`src/rtl/l1_dm_cache.sv`:
```
// l1_dm_cache: direct-mapped, write-through, no-write-allocate L1 with a 16-byte line.
// Latency: a read hit returns one cycle after sampling and completes in two cycles; a miss refills four beats, then looks the address up again.
// Backpressure: the core holds its request until the ready pulse; mem_req_* stay stable until mem_req_ready is seen.
// Ports: clk/rst (synchronous, active-high); core_req/core_resp (core side, packed structs);
//        mem_req_valid/we/addr/wdata/wstrb with mem_req_ready (backing-memory request);
//        mem_resp_valid/mem_resp_rdata (read beat or write acknowledge).

package l1_dm_cache_pkg;
   typedef struct packed {
      logic        valid;
      logic        we;
      logic [31:0] addr;
      logic [31:0] wdata;
      logic [3:0]  wstrb;
   } mem_req_t;

   typedef struct packed {
      logic        ready;
      logic [31:0] rdata;
   } mem_resp_t;
endpackage

module l1_dm_cache
   import l1_dm_cache_pkg::*;
#(
   parameter int LINES          = 16,
   parameter int WORDS_PER_LINE = 4
) (
   input  logic        clk,
   input  logic        rst,
   input  mem_req_t    core_req,
   output mem_resp_t   core_resp,
   output logic        mem_req_valid,
   output logic        mem_req_we,
   output logic [31:0] mem_req_addr,
   output logic [31:0] mem_req_wdata,
   output logic [3:0]  mem_req_wstrb,
   input  logic        mem_req_ready,
   input  logic        mem_resp_valid,
   input  logic [31:0] mem_resp_rdata
);

   localparam int IDX_W  = $clog2(LINES);
   localparam int WORD_W = $clog2(WORDS_PER_LINE);
   localparam int TAG_W  = 32 - 4 - IDX_W;

   typedef enum logic [2:0] {IDLE, RESP, REFILL_REQ, REFILL_DATA, WR_REQ, WR_ACK} state_t;

   state_t state_q, state_d;

   logic [LINES-1:0]  valid_q;
   logic [TAG_W-1:0]  tag_q  [LINES];
   logic [31:0]       data_q [LINES][WORDS_PER_LINE];
   logic [WORD_W-1:0] beat_q;
   logic [31:0]       lat_addr;
   logic [31:0]       lat_wdata;
   logic [3:0]        lat_wstrb;
   logic [31:0]       rdata_q;

   // Lookup fields of the live request and of the latched (refill/write) address.
   logic [IDX_W-1:0]  req_idx, lat_idx;
   logic [TAG_W-1:0]  req_tag, lat_tag;
   logic [WORD_W-1:0] req_word;
   logic              hit;
   logic              unused_addr_lsb;

   assign req_idx         = core_req.addr[4 +: IDX_W];
   assign req_tag         = core_req.addr[31 -: TAG_W];
   assign req_word        = core_req.addr[2 +: WORD_W];
   assign lat_idx         = lat_addr[4 +: IDX_W];
   assign lat_tag         = lat_addr[31 -: TAG_W];
   assign hit             = valid_q[req_idx] && (tag_q[req_idx] == req_tag);
   assign unused_addr_lsb = ^core_req.addr[1:0];

   logic last_beat;
   assign last_beat = (state_q == REFILL_DATA) && mem_resp_valid && (beat_q == '1);

   always_ff @(posedge clk) begin
      if (rst) state_q <= IDLE;
      else     state_q <= state_d;
   end

   always_comb begin
      state_d         = state_q;
      core_resp.ready = 1'b0;
      core_resp.rdata = rdata_q;
      mem_req_valid   = 1'b0;
      mem_req_we      = 1'b0;
      mem_req_addr    = 32'h0;
      mem_req_wdata   = 32'h0;
      mem_req_wstrb   = 4'h0;
      case (state_q)
         IDLE: begin
            if (core_req.valid) begin
               if (core_req.we) state_d = WR_REQ;
               else if (hit)    state_d = RESP;
               else             state_d = REFILL_REQ;
            end
         end
         RESP: begin
            core_resp.ready = 1'b1;
            state_d         = IDLE;
         end
         REFILL_REQ: begin
            mem_req_valid = 1'b1;
            mem_req_addr  = lat_addr;
            if (mem_req_ready) state_d = REFILL_DATA;
         end
         REFILL_DATA: begin
            // Refill ends silently; the re-lookup in IDLE produces the response.
            if (last_beat) state_d = IDLE;
         end
         WR_REQ: begin
            mem_req_valid = 1'b1;
            mem_req_we    = 1'b1;
            mem_req_addr  = lat_addr;
            mem_req_wdata = lat_wdata;
            mem_req_wstrb = lat_wstrb;
            if (mem_req_ready) state_d = WR_ACK;
         end
         WR_ACK: begin
            if (mem_resp_valid) state_d = RESP;
         end
         default: state_d = IDLE;
      endcase
   end

   // Control state: valid bits, beat counter, latched request, response data.
   always_ff @(posedge clk) begin
      if (rst) begin
         valid_q   <= '0;
         beat_q    <= '0;
         lat_addr  <= 32'h0;
         lat_wdata <= 32'h0;
         lat_wstrb <= 4'h0;
         rdata_q   <= 32'h0;
      end else begin
         case (state_q)
            IDLE: begin
               if (core_req.valid) begin
                  if (core_req.we) begin
                     lat_addr  <= {core_req.addr[31:2], 2'b00};
                     lat_wdata <= core_req.wdata;
                     lat_wstrb <= core_req.wstrb;
                  end else if (hit) begin
                     rdata_q <= data_q[req_idx][req_word];
                  end else begin
                     // The victim is invalidated up front so a line left
                     // half-written by an abandoned refill can never hit.
                     lat_addr         <= {core_req.addr[31:4], 4'h0};
                     valid_q[req_idx] <= 1'b0;
                     beat_q           <= '0;
                  end
               end
            end
            REFILL_DATA: begin
               if (mem_resp_valid) beat_q <= beat_q + 1'b1;
               if (last_beat)      valid_q[lat_idx] <= 1'b1;
            end
            default: ;
         endcase
      end
   end

   // Tag and data arrays carry no reset; the valid bits qualify them.
   always_ff @(posedge clk) begin
      if (!rst) begin
         if (state_q == IDLE && core_req.valid && core_req.we && hit) begin
            for (int b = 0; b < 4; b++) begin
               if (core_req.wstrb[b]) data_q[req_idx][req_word][8*b +: 8] <= core_req.wdata[8*b +: 8];
            end
         end
         if (state_q == REFILL_DATA && mem_resp_valid) data_q[lat_idx][beat_q] <= mem_resp_rdata;
         if (last_beat) tag_q[lat_idx] <= lat_tag;
      end
   end

endmodule

```
`config.mk`:
```
export PLATFORM = ihp-sg13g2
export DESIGN_NAME = l1_dm_cache
export DESIGN_NICKNAME = d
export VERILOG_FILES = /design/src/rtl/l1_dm_cache.sv
export SDC_FILE = /design/constraint.sdc
export NUM_CORES = 2
export LEC_CHECK = 0
export ABC_AREA = 1
export BUFFER_PORTS_ARGS = -buffer_cell sg13g2_buf_2
export CAP_MARGIN = 20
export CORE_MARGIN = 35
export CORE_UTILIZATION = 65
export CTS_CLUSTER_SIZE = 5
export DETAILED_ROUTE_END_ITERATION = 10
export PLACE_DENSITY_LB_ADDON = 0.2
export SYNTH_ARGS = -nofsm -noshare
export SYNTH_HDL_FRONTEND = slang
export SYNTH_SLANG_ARGS = --single-unit
export TNS_END_PERCENT = 20
```
`constraint.sdc`:
```
create_clock -name clk -period 3.4 [get_ports clk]
set_clock_uncertainty 0.1 [all_clocks]
set_input_delay 0.34 -clock clk [delete_from_list [all_inputs] [get_ports clk]]
set_output_delay 0.34 -clock clk [all_outputs]
set_load 0.01 [all_outputs]
```
# Word-level counts from Yosys, hierarchy flattened
# Memory sizes are Yosys's and may differ from the RTL's.
# Index checks and enable logic that the tools add are counted.
dict set report classes {
  n_eq_ne 16
  muxes 454
  addsub 1
  n_reduce_logical 20
  n_bitwise 390
  n_lt_le_gt_ge 8
}
# cell n
set op_table {}
lappend op_table {{128-bit 2-to-1 mux} 7}
lappend op_table {{1-bit 2-to-1 mux} 407}
lappend op_table {{1-bit bitwise OR} 384}
lappend op_table {{32-bit demux with 2-bit select} 5}
lappend op_table {{32-bit 2-to-1 mux} 8}
lappend op_table {{128-bit OR reduction} 1}
lappend op_table {{16-bit 2-to-1 mux} 5}
lappend op_table {{32-bit binary-select mux with 2-bit select} 1}
lappend op_table {{16-bit case mux with 2 select lines} 1}
lappend op_table {{24-bit equality test} 1}
lappend op_table {{24-bit 2-to-1 mux} 1}
lappend op_table {{3-bit 2-to-1 mux} 6}
lappend op_table {{2-bit inequality test, second input constant} 9}
lappend op_table {{16-bit bitwise AND} 1}
lappend op_table {{16-bit NOT} 1}
lappend op_table {{16-bit bitwise OR} 1}
lappend op_table {{3-bit case mux with 5 select lines} 1}
lappend op_table {{5-bit AND reduction} 3}
lappend op_table {{1-bit logical AND} 10}
lappend op_table {{4-bit by 5-bit less-than comparator with 1-bit output, second input constant} 2}
lappend op_table {{2-bit 2-to-1 mux} 5}
lappend op_table {{1-bit demux with 4-bit select} 2}
lappend op_table {{4-bit by 1-bit >= comparator with 1-bit output, second input constant} 2}
lappend op_table {{4-bit 2-to-1 mux} 2}
lappend op_table {{17 further kinds} 23}
dict set report word_totals {
  output_inout_bits 103
  elab_cells 898
  ramBits 2432
  memories 2
  reg_bits 121
  inputBits 106
}
# name depth width rd rd_ports_with_merged_regs wr line_no
set mem_list {}
lappend mem_list {data_q 16 128 1 0 1 53} ;# logic [31:0] data_q [LINES][WORDS_PER_LINE];
lappend mem_list {tag_q 16 24 1 0 1 52} ;# logic [TAG_W-1:0] tag_q [LINES];

# Longest topological paths before layout
dict set report depth {
  depth_word 11
  ltp_mapped 30
  mapped_depth_nobuf 21
}

# Worst setup path after synthesis
# No wires, ideal clock.
dict set report synth_path {
  kind {input port to flip-flop}
  start {input core_req[41] in the netlist's numbering}
  end {memory data_q[0][77] in the netlist's numbering}
  setup_ns 0.118
  n_path_buf 12
  path_stages 27
  path_slack_ns 1.000
  t_arrival_ns 2.182
  required_time_ns 3.182
  path_cell_list {buf_16 > nand2_2 > buf_8 > inv_4 > buf_16 > buf_16 > buf_16 > buf_8 > a22oi_1 > a21oi_2 > nor2_1 > nand2_1 > xnor2_1 > nand2_2 > nor2_2 > nand3_1 > nor2_2 > buf_8 > buf_16 > nand3_1 > nand2_2 > buf_8 > buf_16 > buf_16 > buf_16 > nand3_1 > nand2_1}
}
dict set report synth_via {
  elab_chain_len 11
  elab_cells_between_ends 23
  classes_between {eq/ne: 1; mux: 16; bitwise: 3; reduce/logical: 2; memory: 1}
}
# item line_no
set synth_rtl {}
lappend synth_rtl {{start, declared} 31} ;# input mem_req_t core_req,
lappend synth_rtl {{memory read 16 x 24 bit or 1-bit binary-select mux with 4-bit select (tied branches)} -}
lappend synth_rtl {{24-bit equality test or 1-bit 2-to-1 mux (tied branches)} 72} ;# assign hit = valid_q[req_idx] && (tag_q[req_idx] == req_tag);
lappend synth_rtl {{1-bit logical AND} 72}
lappend synth_rtl {{1-bit logical AND} 168} ;# if (state_q == IDLE && core_req.valid && core_req.we && hit) begin
lappend synth_rtl {{1-bit 2-to-1 mux} 168}
lappend synth_rtl {{1-bit 2-to-1 mux} 167} ;# if (!rst) begin
lappend synth_rtl {{128-bit 2-to-1 mux (implied by the code)} 170} ;# if (core_req.wstrb[b]) data_q[req_idx][req_word][8*b +: 8] <= core_req.wdata[8*b +: 8];
lappend synth_rtl {{1-bit bitwise OR (no source line) (3 in a row)} -}
lappend synth_rtl {{128-bit 2-to-1 mux (no source line)} -}
lappend synth_rtl {{end, declared} 53}
# Parallel ways exist; a longest one is shown, timed or not. The select of a mux whose other input is x is not followed.

# Worst setup path after layout
dict set report layout_path {
  start {input core_req[42] in the netlist's numbering}
  end {register rdata_q[16]}
}
dict set report layout_via {
  elab_chain_len 4
  elab_cells_between_ends 10
  classes_between {eq/ne: 1; mux: 5; reduce/logical: 2; memory: 2}
}
# item line_no
set layout_rtl {}
lappend layout_rtl {{memory read 16 x 24 bit, or another cell as far along} -}
lappend layout_rtl {{24-bit equality test, or another cell as far along} 72}
lappend layout_rtl {{1-bit logical AND or 32-bit 2-to-1 mux (tied branches)} {72, 146}}
lappend layout_rtl {{4-bit AND reduction (no source line) or 32-bit 2-to-1 mux (tied branches)} -}
lappend layout_rtl {{end signal, assigned} 146} ;# rdata_q <= data_q[req_idx][req_word];
lappend layout_rtl {{end, declared} 58} ;# logic [31:0] rdata_q;
# Parallel ways exist; a longest one is shown, timed or not. The select of a mux whose other input is x is not followed.
# A chain may end at the register's enable or synchronous reset.

==> impl_summary.log <==
[metrics] outcome: finished, violations left
[metrics] failing checks: max-fanout violations
[metrics] TritonRoute pass-1 iters: 5
[metrics] worst setup path startpoint: core_req[42]
[metrics] WHS: 181 ps
[metrics] residual DRC count: 0
[metrics] Relative slew margins: 69.6%
[metrics] kind of critical path: in2reg
[metrics] worst reg2reg startpoint: state_q[1]$_SDFFE_PP0P_
[metrics] Synth warnings: 1
[metrics] main flop type after synthesis: dfrbpq_1
[metrics] fin. max-slew vios: 0
[metrics] mean cell area of the mapped netlist: roughly 16 µm²
[metrics] initial antenna violation count: 3
[metrics] clock slew at the register clock pins of the worst setup and hold paths: roughly 20 ps
[metrics] CTS tree: built
[metrics] maximum buffer depth of the clock tree: 4
[metrics] total power per unit cell area: roughly 290 nW/µm²
[metrics] nets: between 15000 and 20000
[metrics] cell type with the largest total area after synthesis: dfrbpq_1
[metrics] Fmax achieved: ~320 MHz
[metrics] Register-to-Register Path Depth: 17
[metrics] leading post-synthesis cells by cell area: dfrbpq_1, nand2_1, nand3_1, a22oi_1, buf_8
[metrics] area taken by flip-flops and latches: ~120000 µm²
[metrics] most frequent cells in the layout: nand2_1, dfrbpq_1, tiehi, nand3_1, buf_1
[metrics] switching portion of total power: between 15 and 20%
[metrics] Clock H-tree levels: 7
[metrics] vertical die dimension: 675 µm
[metrics] maximum resistive drop on vdd: 15600 µV
[metrics] type of the tightest min-delay check: reg2reg
[metrics] average wire length per cell after detail routing: a little under 30 µm
[metrics] clock latency of the later-clocked register in the worst-skew pair: roughly 490 ps
[metrics] end of the worst register-to-register path: data_q[11][113]$_DFFE_PP_
[metrics] end point of the most critical hold path: data_q[6][37]$_DFFE_PP_
[metrics] effective utilization at floorplan: about two thirds
[metrics] crit path capture type: flip-flop
[metrics] worst setup margin: between 200 and 300 ps
[metrics] fillcell total: between 10000 and 15000
[metrics] final critical delay including setup and external delays: 3150 ps
[metrics] clock tree root driver cell: buf_16
[metrics] most common cell after layout, fill and taps aside: nand2_1
[metrics] total number of vias: ~120k
[metrics] count of mapped cells out of synthesis: between 15000 and 20000
[metrics] fraction of layout cells with a size suffix above 1: approximately a tenth
[metrics] slew at the pin closest to its max-slew limit: 763 ps
[metrics] post-synthesis instance area: 238000 µm²
[metrics] routed via count divided by cell count: 6.12
[metrics] final setup vio count: 0
[metrics] Area Overhead vs Synth: 22.3%
[metrics] Detail Route Antenna Nets: 0
[metrics] Int Power: between 70 and 80 mW
[metrics] number of different library cells in the post-synthesis netlist: 35
[metrics] portion of total power attributed to combinational logic: under 10%
[metrics] First DRT Iteration DRCs: 9764
[metrics] leakage power of the design: 6730 nW
[metrics] setup slack, reg-to-reg: slightly below 300 ps
[metrics] top cell type's share of synthesized area: between 50% and 60%
[metrics] Arr. time, crit path: roughly 3400 ps
[metrics] number of global-route vias before repair: ~110k
[metrics] start point of the worst min-delay path: data_q[6][37]$_DFFE_PP_
[metrics] footprint of the multi-input gates: between 80000 and 90000 µm²
[metrics] fraction of the yosys area taken by sequential cells: approximately 53%
[metrics] DIE WIDTH: ~680 µm
[metrics] Inserted Clock Buffers: between 600 and 700
[metrics] sum of negative setup slack: 0 ps
[metrics] total of cells resized after clock tree synthesis: 0
[metrics] pins over their fanout limit: 2
[metrics] clock power share: between 40 and 50%
[metrics] HPWL Detailed: around 420000 µm
[metrics] weighted congestion at the end of routability-driven global placement: about 0.5
[metrics] period utilization: between 90 and 100%
[metrics] Hold Fails Final Rpt: 0
[metrics] Reg power frac: between 40% and 50%
[metrics] unrepaired setup endpoints after global routing: false
[metrics] count of boundary I/O pins: roughly 210
[metrics] Overall Power: between 80 and 90 mW
[metrics] worst endpoint required time: between 3000 and 4000 ps
[metrics] number of sinks driven by the clock tree: between 2000 and 3000
[metrics] die outline area: 456000 µm²
[metrics] final wirelength: between 500000 and 600000 µm
[metrics] max-cap check violation count: 0
[metrics] Hold Path Depth: 2
[metrics] overflow left after global routing: 0
[metrics] tap cell count: 0
[metrics] Post-Place Setup Slack: -131 ps
[metrics] critical path startpoint category: input pin
[metrics] buffers added on ports: approximately 200
[metrics] first-pass GRT wire length: 849000 µm
[metrics] # rows: around 160
[metrics] global-route usage over all layers: between 10% and 20%
[metrics] core footprint: 363000 µm²
[metrics] flops & latches, synth: 2551
[metrics] net switching power of the design: approximately 15 mW
[metrics] critical path peak fanout: 8
[metrics] maximum number of pins on one net before global-route repair: 17
-- metrics by stage --
stage                     utilization, %  cell area [µm²]  cells
final                               80.1           291000  19400
after global routing                80.1           291000  19400
after CTS                           80.1           291000  19400
after detailed placement            71.6           260000  18700
after global placement              71.6           260000  18700
after floorplan                        -           257000  17600
-- state kept, by name, indices dropped and copies added, names as in the netlist --
| signal | flops |
|---|---|
| tag_q | 384 |
| valid_q | 16 |
| lat_wdata | 32 |
| data_q | 2048 |
| rdata_q | 32 |
| state_q | 3 |
| lat_addr | 30 |
| lat_wstrb | 4 |
| beat_q | 2 |
-- worst max path at each step --
stage,endpoint,slack (ps),cells past startpoint
after detailed placement,rdata_q[16]$_SDFFE_PP0P_,-130,16
after CTS,data_q[11][45]$_DFFE_PP_,120,17
final,rdata_q[16]$_SDFFE_PP0P_,250,14
after global placement,rdata_q[16]$_SDFFE_PP0P_,-80,16
after floorplan,data_q[0][77]$_DFFE_PP_,1000,27
after global routing,data_q[9][28]$_DFFE_PP_,20,18
-- layer usage --
layer	GRT usage (%)	vias to the layer above	routed length, µm
Metal4	2.08	112	58000
Metal2	38.1	53700	275000
Metal1	-	58400	-
Metal5	0.0463	-	1130
Metal3	23.2	6438	234000
-- what timing repair did --
item,CTS,global route
setup endpoints to repair,0,13
hold buffers,69,2
setup buffers,0,1
hold endpoints to repair,73,2
-- layout make-up --
type,count,share of cell area (%)
Antenna cell,4,0.00748
Clock buffer,658,10.2
Clock inverter,1,0.00187
Inverter,172,0.341
Multi-Input combinational cell,10700,30.9
Sequential cell,2551,42.9
Tie cell,2553,6.36
Timing Repair Buffer,2777,9.24
-- cell families after synthesis --
kind of cell,share of synthesized area (%)
and+or+nand+nor,28.7
DFF,52.5
AOI/OAI and AO/OA,9.04
buffers and inverters,9.71
xor gates and xnor gates,0.0366
other,0.00610
-- cells in the mapped netlist (267+ instances only) --
library cell / count
dfrbpq_1: 2551
nand3_1: 2142
buf_8: 267
nand2_1: 5496
buf_4: 346
nor2_1: 308
a21oi_1: 267
o21ai_1: 521
nand2_2: 356
buf_1: 561
buf_2: 405
a22oi_1: 1298
-- critical path: stages --
cell	delay [ps]
dlygate4sd3_1	390
buf_2	140
inv_2	40
nor2_1	130
buf_1	370
buf_1	320
buf_1	310
buf_1	270
buf_1	250
a22oi_1	180
a21oi_1	230
or4_1	170
nand4_1	110
a21oi_1	120
-- power groups by stage --
| stage | registers, mW | clock network (mW) | logic, mW |
|---|---|---|---|
| 2_1_floorplan | 42.2 | 0 | 2.63 |
| 3_3_place_gp | 42.3 | 0 | 3.95 |
| 3_5_place_dp | 42.3 | 0 | 4.01 |
| 4_1_cts | 42.1 | 39.2 | 4.14 |
| 5_1_grt | 42.1 | 40.5 | 4.69 |
| 6_report | 42.1 | 39.4 | 4.28 |
No activity file was read; power rests on OpenSTA's default activity.
